`config.mk`:
```
export PLATFORM = asap7
export DESIGN_NAME = change_dispenser
export DESIGN_NICKNAME = d
export VERILOG_FILES = /design/src/rtl/change_dispenser_pkg.sv /design/src/rtl/change_dispenser.sv
export SDC_FILE = /design/constraint.sdc
export NUM_CORES = 1
export LEC_CHECK = 0
export BUFFER_PORTS_ARGS = -buffer_cell BUFx2_ASAP7_75t_R
export CAP_MARGIN = 20
export CORE_MARGIN = 1.2
export CORE_UTILIZATION = 47
export CORNER = BC
export DETAILED_ROUTE_END_ITERATION = 8
export GPL_ROUTABILITY_DRIVEN = 0
export GPL_TIMING_DRIVEN = 0
export PLACE_DENSITY_LB_ADDON = 0.3
export SYNTH_ARGS = -nofsm -noshare
export SYNTH_HDL_FRONTEND = slang
export SYNTH_SLANG_ARGS = --single-unit
```
`constraint.sdc`:
```
# times in ps, capacitances in fF
create_clock -name clk -period 160 [get_ports clk]
set_input_delay 40 -clock clk [delete_from_list [all_inputs] [get_ports clk]]
set_output_delay 40 -clock clk [all_outputs]
set_load 10 [all_outputs]
```
`src/rtl/change_dispenser_pkg.sv`:
```
// Shared definitions for the change dispenser: FSM state encoding and coin denominations.
package change_dispenser_pkg;

  typedef enum logic [1:0] {
    ST_IDLE = 2'd0,
    ST_REQ  = 2'd1,
    ST_GAP  = 2'd2,
    ST_DONE = 2'd3
  } state_e;

  // Value driven on coin_val: one-unit or two-unit coin.
  localparam logic COIN_ONE = 1'b0;
  localparam logic COIN_TWO = 1'b1;

endpackage

```
`src/rtl/change_dispenser.sv`:
```
// Change dispenser: pays out a loaded credit as a stream of one/two-unit coin requests,
// with a guaranteed one-cycle request gap between coins, cancel and a done pulse.
module change_dispenser
  import change_dispenser_pkg::*;
#(
  parameter int unsigned n = 4
) (
  input  logic         clk,
  input  logic         reset,
  input  logic         load,
  input  logic [n-1:0] amount,
  input  logic         cancel,
  input  logic         coin_ack,
  output logic         coin_req,
  output logic         coin_val,
  output logic         busy,
  output logic         done,
  output logic [n-1:0] remaining
);

  state_e         state_q, state_d;
  logic [n-1:0]   remaining_q, remaining_d;
  logic           coin_req_q, coin_req_d;
  logic           coin_val_q, coin_val_d;
  logic           busy_q, busy_d;
  logic           done_q, done_d;
  logic [n-1:0]   coin_step_c;

  // Units paid by the coin currently being requested.
  assign coin_step_c = (coin_val_q == COIN_TWO) ? n'(2) : n'(1);

  // State and remaining-credit registers.
  always_ff @(posedge clk or negedge reset) begin
    if (!reset) begin
      state_q     <= ST_IDLE;
      remaining_q <= '0;
    end else begin
      state_q     <= state_d;
      remaining_q <= remaining_d;
    end
  end

  // Next-state and next-remaining logic.
  always_comb begin
    state_d     = state_q;
    remaining_d = remaining_q;
    unique case (state_q)
      ST_IDLE: begin
        if (load) begin
          remaining_d = amount;
          state_d     = (amount == '0) ? ST_DONE : ST_REQ;
        end
      end
      ST_REQ: begin
        if (coin_ack) begin
          // Saturating subtract so the credit can never wrap.
          remaining_d = (remaining_q > coin_step_c) ? (remaining_q - coin_step_c) : '0;
          if (remaining_d == '0) begin
            state_d = ST_DONE;
          end else if (cancel) begin
            state_d = ST_IDLE;
          end else begin
            state_d = ST_GAP;
          end
        end else if (cancel) begin
          state_d = ST_IDLE;
        end
      end
      ST_GAP: begin
        state_d = cancel ? ST_IDLE : ST_REQ;
      end
      ST_DONE: begin
        state_d = ST_IDLE;
      end
      default: begin
        state_d = ST_IDLE;
      end
    endcase
  end

  // Moore output decode, taken from the next state so the outputs can be registered
  // and still line up with the state they describe.
  always_comb begin
    coin_req_d = 1'b0;
    coin_val_d = COIN_ONE;
    busy_d     = 1'b0;
    done_d     = 1'b0;
    if (state_d == ST_REQ) begin
      coin_req_d = 1'b1;
      coin_val_d = (remaining_d >= n'(2)) ? COIN_TWO : COIN_ONE;
    end
    busy_d = (state_d != ST_IDLE);
    done_d = (state_d == ST_DONE);
  end

  // Output registers.
  always_ff @(posedge clk or negedge reset) begin
    if (!reset) begin
      coin_req_q <= 1'b0;
      coin_val_q <= COIN_ONE;
      busy_q     <= 1'b0;
      done_q     <= 1'b0;
    end else begin
      coin_req_q <= coin_req_d;
      coin_val_q <= coin_val_d;
      busy_q     <= busy_d;
      done_q     <= done_d;
    end
  end

  assign coin_req  = coin_req_q;
  assign coin_val  = coin_val_q;
  assign busy      = busy_q;
  assign done      = done_q;
  assign remaining = remaining_q;

endmodule

```
# == After elaboration in Yosys (flattened, before gate mapping) ==
# Index checks and enable logic that the tools add are counted.
# totals
latch_bits,0
mem_bits_rw,0
mem_count,0
in_bits,9
out_inout_bits,8
wordCells,34
regBits,10
mem_bits_ro,0
# classes
magnitude_cmp,2
addsub,1
n_div,0
bitwise_logic,0
eq_ne,5
n_shift,0
n_mux,16
multipliers,0
reduce_logical,4
# ops
op,count
$mux W2,7
$mux W4,3
$logic_not A4 Y1,2
$pmux W2 S4,1
$pmux W4 S2,1
$eq A2 B2 Y1 const B,3
$eq A2 B1 Y1 const B,2
$ge A4 B2 Y1 const B,1
$gt A4 B2 Y1,1
$mux W1,4
$sub A4 B2 Y4,1
$logic_not A2 Y1,1
$reduce_bool A2 Y1,1

# == Logic depth before layout (Yosys ltp) ==
# Gate-level depths: netlist of run 1.
# depth
ltp_word,9
depth_mapped,7
mapped_depth_nobuf,6

# == Worst setup path after synthesis of run 1 ==
# Ideal clock, no wire load.
# synth_timing
path_type,register -> register
from,register remaining_q[2] (netlist: remaining[2])
to,register coin_val_q (netlist: coin_val)
setup_time_ps,5.9
n_path_buf,0
synth_period_minus_slack_ps,175.4
required_time_ps,154.1
path_slack_ps,-15.4
t_arrival_ps,169.4
stages_incl_launch_ff,6
cell_sequence,DFFASRHQNx1 INVx1 AO21x1 AND2x2 AO221x2 OA211x2
# synth_via
elab_cells_between_ends,14
classes_between,1 x add/sub; 2 x order compare; 1 x eq/ne; 9 x mux; 1 x reduce/logical
# synth_lines
element,line,source
start: declaration,change_dispenser.sv:22,"logic [n-1:0] remaining_q, remaining_d;"
start signal: assignment,change_dispenser.sv:39,remaining_q <= remaining_d;
$sub A4 B2 Y4 or $gt A4 B2 Y1 (tied branches),change_dispenser.sv:57,remaining_d = (remaining_q > coin_step_c) ? (remaining_q - coin_step_c) : '0;
$mux W4,change_dispenser.sv:57,
$mux W4,change_dispenser.sv:55,if (coin_ack) begin
$pmux W4 S2 (*),change_dispenser.sv:47,unique case (state_q)
named net remaining_d[2],change_dispenser.sv:22,
$ge A4 B2 Y1 (*),change_dispenser.sv:90,coin_val_d = (remaining_d >= n'(2)) ? COIN_TWO : COIN_ONE;
$mux W1 (*),change_dispenser.sv:90,
$mux W1 (*),change_dispenser.sv:88,if (state_d == ST_REQ) begin
named net coin_val_d,change_dispenser.sv:24,"logic coin_val_q, coin_val_d;"
end signal: assignment,change_dispenser.sv:105,coin_val_q <= coin_val_d;
end: declaration,change_dispenser.sv:24,
# Mark *: on every way through the listed nets, which the timed path passes. The rest lies on a longest branch.

# == Worst setup path after layout of run 1 ==
# layout_timing
from,register state_q[1]
to,register coin_val_q (netlist: coin_val)
# layout_via
elab_chain_cells,5
elab_cells_between_ends,13
classes_between,1 x order compare; 4 x eq/ne; 7 x mux; 1 x reduce/logical
# layout_rtl
element,line,source
start: declaration,change_dispenser.sv:21,"state_e state_q, state_d;"
start signal: assignment,change_dispenser.sv:38,state_q <= state_d;
$eq A2 B1 Y1 (tied with other cells),change_dispenser.sv:47,
$pmux W4 S2 or $mux W2 (tied branches),"change_dispenser.sv:47, change_dispenser.sv:55",
$ge A4 B2 Y1 or $pmux W2 S4 (tied branches),"change_dispenser.sv:90, change_dispenser.sv:47",
$mux W1 or $eq A2 B1 Y1 (tied branches),"change_dispenser.sv:90, change_dispenser.sv:88",
$mux W1 (*),change_dispenser.sv:88,
named net coin_val_d,change_dispenser.sv:24,
# Marked as above.

==> results.json, run 1 <==
{
  "criticalPathCategory": "reg -> reg",
  "pwr-share-seq": 0.211,
  "failed_checks": "setup timing",
  "setup_violations": 1,
  "path_depth": 5,
  "fillers": 97,
  "start_util": 0.527,
  "die_w_um": 6.86,
  "cts_root_buf": "BUFx2",
  "dieHeight_um": 6.86,
  "route.m3.wl_um": 91,
  "gr-total-overflow": 0,
  "clkPwrFrac": 0.099,
  "final_cell_mix": "BUFx2, DFFASRHQNx1, TIEHIx1, BUFx3, INVx1",
  "regArea_um2": 3.79,
  "drt-total-wl_um": 182,
  "holdCritPathClass": "in -> async",
  "dr.first_iter.drc_count": 19,
  "netlist_instances": 68,
  "portBuffers": 16,
  "cts_tree": "done",
  "cp-start-kind": "register",
  "worst_pin_slew_ps": 41.6,
  "endpoint_kind": "register",
  "rows": 15,
  "vdd_drop_max_mv": 18.3,
  "crit_family": "compound AO/OA/AOI/OAI gates",
  "grt_pass1_vias": 738,
  "cts_buffer_depth": 2,
  "synth_top_area_share": 0.406,
  "grt_max_degree": 11,
  "dr_total_vias": 750,
  "final_area_um2": 13.5,
  "cp_data_required_time_ps": 186,
  "fmax_mhz": 6040,
  "min_period_ps": 166,
  "rsz0062_at_grt": "yes",
  "synth_area_leader_cell": "DFFASRHQNx1",
  "setup_tns_ps": -5.64,
  "cp_num_buf_inv": 0,
  "slowest_delay_ps": 53,
  "cts_hold_buf": 0,
  "cts_num_sinks": 10,
  "seq_area_frac_synth": 0.406,
  "hold_viol": 0,
  "setup_ws_ps": -5.64,
  "first_pass_iters": 4,
  "p_int_uw": 486,
  "critPathMaxFanout": 5,
  "m2_length_um": 64,
  "ant_nets": 0,
  "vias_per_cell": 5.47,
  "htree_levels": 1,
  "antenna_cells": 0,
  "synth_warnings": 1,
  "dpl.hpwl_um": 140,
  "core_um2": 17.7,
  "slew_viol_final": 0,
  "combPwrFrac": 0.689,
  "ys_ff_latch": 10,
  "arrival_ps": 192,
  "power_leakage_nw": 7.34,
  "fin_nets": 117,
  "syn2layout_area_growth_pct": 44.8,
  "reg2reg_depth": 5,
  "whs_ps": 9.27,
  "synth.avg_cell_area_um2": 0.137,
  "ys_types": 27,
  "layout-drive-gt1-share": 0.561,
  "cp_slowest_cell": "DFFASRHQNx1",
  "grt_pass1_wl_um": 315,
  "place_area_um2": 11.8,
  "io_pins": 17,
  "p_sw_frac": 0.434,
  "status": "complete, but fails checks",
  "drt-wirelength-per-cell_um": 1.33,
  "relSlewSlack": 0.870,
  "numCtsBuffers": 3,
  "syn_area_um2": 9.33,
  "drc": 0,
  "yosys-top-cells-area": "DFFASRHQNx1, AO21x1, OA21x2, INVx1, AO221x2",
  "grtUsageTotal": 0.0501,
  "final_common_cell": "BUFx2",
  "clkTransAtPathRegs_ps": 15,
  "maxCapViolations": 0,
  "p_per_area_nw_per_um2": 63500,
  "switchingPower_uw": 372,
  "wl_m4_um": 12,
  "clk_latency_ps": 29,
  "final_core_util": 0.763,
  "path_cells": "AND3x4 -> AO32x1 -> AO21x1 -> AO211x2 -> OA211x2",
  "finalPower_uw": 858,
  "multiInputGateArea_um2": 4.74,
  "finalClockSkew_ps": 1.95,
  "dieArea_um2": 47.0,
  "period_share": 1.04
}
## power groups by stage
stage	clock [mW]	sequential, mW	combinational (mW)
floorplan	0	0.184	0.430
global placement	0	0.188	0.497
detailed placement	0	0.189	0.498
CTS	0.0855	0.183	0.550
global route	0.0894	0.184	0.615
finish	0.0854	0.181	0.592
## state kept, by name, indices dropped and copies added, names as in the netlist
name       flops
busy           1
coin_req       1
coin_val       1
done           1
remaining      4
state_q        2
## stage by stage
step / instances / setup slack [ps]
CTS: 132 / -4.91
global route: 137 / -9.02
finish: 137 / -5.64
floorplan: 77 / -6.11
detailed placement: 123 / -12.1
global placement: 123 / -12.4
## timing repair
action | CTS | global route
setup buffers | 5 | 5
pin swaps | 1 | 3
resized for setup | 7 | 5
setup endpoints to repair | 7 | 8
## cell families (layout without fill, tap and decap cells)
group,Yosys count,after routing,share of synthesized area
AO/OA/AOI/OAI,21,21,0.264
XOR/XNOR,2,2,0.0344
buffers and inverters,15,45,0.103
flip-flops,10,10,0.406
other,1,10,0.00469
AND/OR/NAND/NOR,19,19,0.188
## layout make-up
cell class / instances / area share
Multi-Input combinational cell: 42 / 0.351
Buffer: 2 / 0.0216
Sequential cell: 10 / 0.280
Tie cell: 10 / 0.0324
Timing Repair Buffer: 26 / 0.167
Tap cell: 30 / 0.0647
Clock buffer: 4 / 0.0291
Inverter: 13 / 0.0539
## synthesized netlist by cell type (all sizes together)
cell        n
AND2        3
AND3        5
AND4        1
AO21        6
AO211       1
AO221       2
AO32        1
AOI21       2
AOI22       1
BUF         2
DFFASRHQN  10
INV        13
NAND2       3
NOR2        1
OA21        4
OA211       2
OAI21       2
OR2         3
OR3         2
OR4         1
TIEHI       1
XNOR2       2
## layer usage
layer | part of all wire | GRT usage
M7 | 0 | 0
M6 | 0 | 0
M5 | 0.077 | 0.0272
M4 | 0.066 | 0.0163
M3 | 0.50 | 0.100
M2 | 0.35 | 0.101
## final timing paths
kind	endpoint	slack (ps)	startpoint
worst max register to register	coin_val	-6	state_q[1]
worst min register to register	remaining[3]	65	remaining[2]
max in group asynchronous	remaining[1]	140	reset
min in group clk	remaining[3]	30	amount[3]
worst max-delay path	coin_val	-6	state_q[1]
worst min-delay path	coin_req	9	reset
No activity file was read; power rests on OpenSTA's default activity.
==> inputs of run 2 (changes only) <==
Settings changed: REMOVE_ABC_BUFFERS set to 1.
==> results.json, run 2 (synthesis results as in run 1) <==
{
  "hold_viol": 0,
  "min_period_ps": 166,
  "layout-drive-gt1-share": 0.552,
  "dieHeight_um": 6.86,
  "cp_num_buf_inv": 0,
  "first_pass_iters": 2,
  "critPathMaxFanout": 5,
  "period_share": 1.04,
  "power_leakage_nw": 6.99,
  "io_pins": 17,
  "die_w_um": 6.86,
  "grt_pass1_wl_um": 304,
  "cts_tree": "done",
  "crit_family": "compound AO/OA/AOI/OAI gates",
  "failed_checks": "setup timing",
  "fillers": 100,
  "fin_cells": 135,
  "cp_data_required_time_ps": 186,
  "multiInputGateArea_um2": 4.74,
  "criticalPathCategory": "reg -> reg",
  "endpoint_kind": "register",
  "syn2layout_area_growth_pct": 41.1,
  "final_core_util": 0.743,
  "relSlewSlack": 0.869,
  "p_per_area_nw_per_um2": 63000,
  "drt-wirelength-per-cell_um": 1.34,
  "vdd_drop_max_mv": 14.8,
  "path_cells": "AND3x4 -> AO32x1 -> AO21x1 -> AO211x2 -> OA211x2",
  "arrival_ps": 191,
  "fmax_mhz": 6030,
  "regArea_um2": 3.79,
  "cts_buffer_depth": 2,
  "gr-total-overflow": 0,
  "cp_slowest_cell": "DFFASRHQNx1",
  "core_um2": 17.7,
  "cts_root_buf": "BUFx2",
  "htree_levels": 1,
  "finalClockSkew_ps": 2.10,
  "whs_ps": 7.63,
  "cp-start-kind": "register",
  "fin_nets": 115,
  "largest_register_ffs": 4,
  "ant_nets": 0,
  "dpl.hpwl_um": 134,
  "place_ws_ps": -19.6,
  "dieArea_um2": 47.0,
  "cts_num_sinks": 10,
  "portBuffers": 16,
  "status": "complete, but fails checks",
  "vias_per_cell": 5.47,
  "antenna_cells": 0,
  "worst_pin_slew_ps": 42.1,
  "final_area_um2": 13.2,
  "grtUsageTotal": 0.0491,
  "place_area_um2": 11.5,
  "holdCritPathClass": "in -> async",
  "start_util": 0.527,
  "slowest_delay_ps": 53,
  "clkTransAtPathRegs_ps": 15,
  "slew_viol_final": 0,
  "dr.first_iter.drc_count": 6,
  "dr_total_vias": 739,
  "final_common_cell": "BUFx2",
  "rsz0062_at_grt": "yes",
  "setup_ws_ps": -5.76,
  "grt_max_degree": 11,
  "place_inst": 121,
  "drt-total-wl_um": 181,
  "reg2reg_depth": 5,
  "cts_hold_buf": 0,
  "drc": 0,
  "grt_pass1_vias": 695,
  "numCtsBuffers": 3,
  "path_depth": 5,
  "maxCapViolations": 0,
  "rows": 15,
  "setup_violations": 2,
  "clk_latency_ps": 30,
  "final_cell_mix": "BUFx2, BUFx3, DFFASRHQNx1, TIEHIx1, INVx1"
}
[run 2: layout make-up]
class,count,area share
repair buffers,26,0.169
flip-flops and latches,10,0.288
inverters,13,0.0532
multi-input cells,42,0.360
tie cells,10,0.0332
well taps,30,0.0664
clock buffers,4,0.0299
[run 2: timing repair]
| item | 4_1_cts | 5_1_grt |
|---|---|---|
| cloned | 0 | 0 |
| setup endpoints to repair | 10 | 8 |
| gates resized for setup | 7 | 6 |
| setup buffers | 5 | 5 |
| pin swaps | 0 | 4 |
[run 2: final timing paths]
path	end	slack [ps]	start
setup / recovery	coin_val	-6	state_q[1]
hold / removal	remaining[0]	8	reset
setup reg to reg	coin_val	-6	state_q[1]
hold reg to reg	remaining[0]	70	remaining[0]
max in group asynchronous	state_q[0]	141	reset
min in group clk	remaining[3]	30	amount[3]
[run 2: power by group]
| group | total, mW | switching [mW] | internal, mW | leakage [nW] |
|---|---|---|---|---|
| Combinational | 0.554 | 0.291 | 0.262 | 5.59 |
| Sequential | 0.189 | 0.0424 | 0.147 | 1.12 |
| Clock | 0.0866 | 0.0336 | 0.0530 | 0.283 |
[run 2: worst reg2reg max path, stage by stage, from the launching register on]
cell,delay [ps]
DFFASRHQNx1,53
AND3x4,30
AO32x1,22
AO21x1,19
AO211x2,18
OA211x2,21
[run 2: stage by stage]
stage	power, mW	setup TNS [ps]
global placement	0.657	-46.6
detailed placement	0.658	-48.2
floorplan	0.585	-27.2
global route	0.855	-18.4
finish	0.830	-6.14
CTS	0.787	-11.6
[run 2: routing by layer]
metal	track usage	wire length, um	part of all wire
M6	0	0	0
M5	0.0255	10	0.055
M7	0	0	0
M3	0.0971	92	0.51
M2	0.0976	63	0.35
M4	0.0197	14	0.077
==> inputs of run 3 (changes only) <==
Clock period 160 ps to 180 ps, I/O delays scaled along.
==> results.json, run 3 (synthesis results as in run 1) <==
{
  "cp_slowest_cell": "DFFASRHQNx1",
  "p_sw_frac": 0.458,
  "fillers": 107,
  "p_int_uw": 367,
  "gr-total-overflow": 0,
  "critPathMaxFanout": 6,
  "cts_tree": "done",
  "min_period_ps": 175,
  "relSlewSlack": 0.866,
  "core_um2": 17.7,
  "htree_levels": 1,
  "clkPwrFrac": 0.113,
  "grt_max_degree": 11,
  "start_util": 0.527,
  "die_w_um": 6.86,
  "io_pins": 17,
  "holdCritPathClass": "in -> async",
  "hold_viol": 0,
  "place_ws_ps": 0.404,
  "slew_viol_final": 0,
  "cts_root_buf": "BUFx2",
  "fin_cells": 127,
  "clkTransAtPathRegs_ps": 15,
  "status": "completed",
  "rows": 15,
  "rsz0062_at_grt": "no",
  "grt_pass1_wl_um": 294,
  "whs_ps": 13.0,
  "switchingPower_uw": 311,
  "power_leakage_nw": 5.92,
  "dieHeight_um": 6.86,
  "maxCapViolations": 0,
  "final_cell_mix": "BUFx2, DFFASRHQNx1, TIEHIx1",
  "clk_latency_ps": 29,
  "fin_nets": 107,
  "dpl.hpwl_um": 134,
  "multiInputGateArea_um2": 4.53,
  "worst_pin_slew_ps": 43.0,
  "grtUsageTotal": 0.0471,
  "cts_hold_buf": 0,
  "finalClockSkew_ps": 1.76,
  "period_share": 0.972,
  "reg2reg_depth": 5,
  "syn2layout_area_growth_pct": 29.8,
  "final_common_cell": "BUFx2",
  "criticalPathCategory": "reg -> reg",
  "dr.first_iter.drc_count": 12,
  "cts_buffer_depth": 2,
  "drt-total-wl_um": 167,
  "ant_nets": 0,
  "vias_per_cell": 5.54,
  "dieArea_um2": 47.0,
  "numCtsBuffers": 3,
  "vdd_drop_max_mv": 13.8,
  "regArea_um2": 3.79,
  "drc": 0,
  "cts_num_sinks": 10,
  "setup_ws_ps": 4.96,
  "pwr-share-seq": 0.247,
  "dr_total_vias": 704,
  "endpoint_kind": "register",
  "arrival_ps": 191,
  "antenna_cells": 0,
  "portBuffers": 16,
  "setup_tns_ps": 0,
  "fmax_mhz": 5710,
  "grt_pass1_vias": 679,
  "layout-drive-gt1-share": 0.495,
  "combPwrFrac": 0.640,
  "drt-wirelength-per-cell_um": 1.31,
  "path_cells": "AND3x2 -> AO32x1 -> AO21x1 -> AO211x2 -> OA211x2",
  "largest_register_ffs": 4,
  "cp_data_required_time_ps": 196,
  "p_per_area_nw_per_um2": 56000,
  "first_pass_iters": 2,
  "setup_violations": 0,
  "slowest_delay_ps": 57,
  "place_inst": 121,
  "cp-start-kind": "register",
  "finalPower_uw": 678
}
-- run 3: worst paths after layout --
kind / startpoint / to / slack, ps
worst max-delay path: state_q[1] / coin_val / 5
worst min-delay path: reset / remaining[2] / 13
worst max register to register: state_q[1] / coin_val / 5
worst min register to register: remaining[3] / remaining[3] / 63
max in group asynchronous: reset / coin_req / 156
min in group clk: amount[3] / remaining[3] / 35
-- run 3: final cells by class --
cell class	instances	share of cell area
tap	30	0.0722
sequential	10	0.313
clock buffer	4	0.0325
multi-input combinational	42	0.374
inverter	13	0.0554
timing repair buffer	18	0.117
tie	10	0.0361
-- run 3: worst max-delay path, delay by kind of cell, from the launching register on --
| family | cells | cell delay (ps) |
|---|---|---|
| flops | 1 | 57 |
| compound gates | 4 | 72 |
| simple gates | 1 | 32 |
-- run 3: through the flow --
stage / cell area (um2) / util
finish: 12.1 / 0.684
floorplan: 9.43 / -
CTS: 12.0 / 0.675
detailed placement: 11.5 / 0.648
global placement: 11.5 / 0.648
global route: 12.1 / 0.684
-- run 3: metal layers --
metal | routed length (um) | vias up | track usage | part of all wire
M1 | - | 277 | - | -
M2 | 59 | 367 | 0.0931 | 0.35
M3 | 83 | 46 | 0.0932 | 0.50
M4 | 14 | 14 | 0.0197 | 0.084
M5 | 10 | 0 | 0.0246 | 0.060
M6 | 0 | 0 | 0 | 0
M7 | 0 | - | 0 | 0
-- run 3: timing repair --
action                                  CTS  global route
setup buffers                             1             1
endpoints found under the setup margin    1             2
gates resized for setup                   0             1
-- run 3: power groups by stage --
stage	registers (mW)	logic (mW)	clock network, mW
floorplan	0.178	0.342	0
global placement	0.184	0.400	0
detailed placement	0.185	0.400	0
CTS	0.176	0.414	0.0768
global route	0.170	0.450	0.0808
finish	0.167	0.434	0.0765
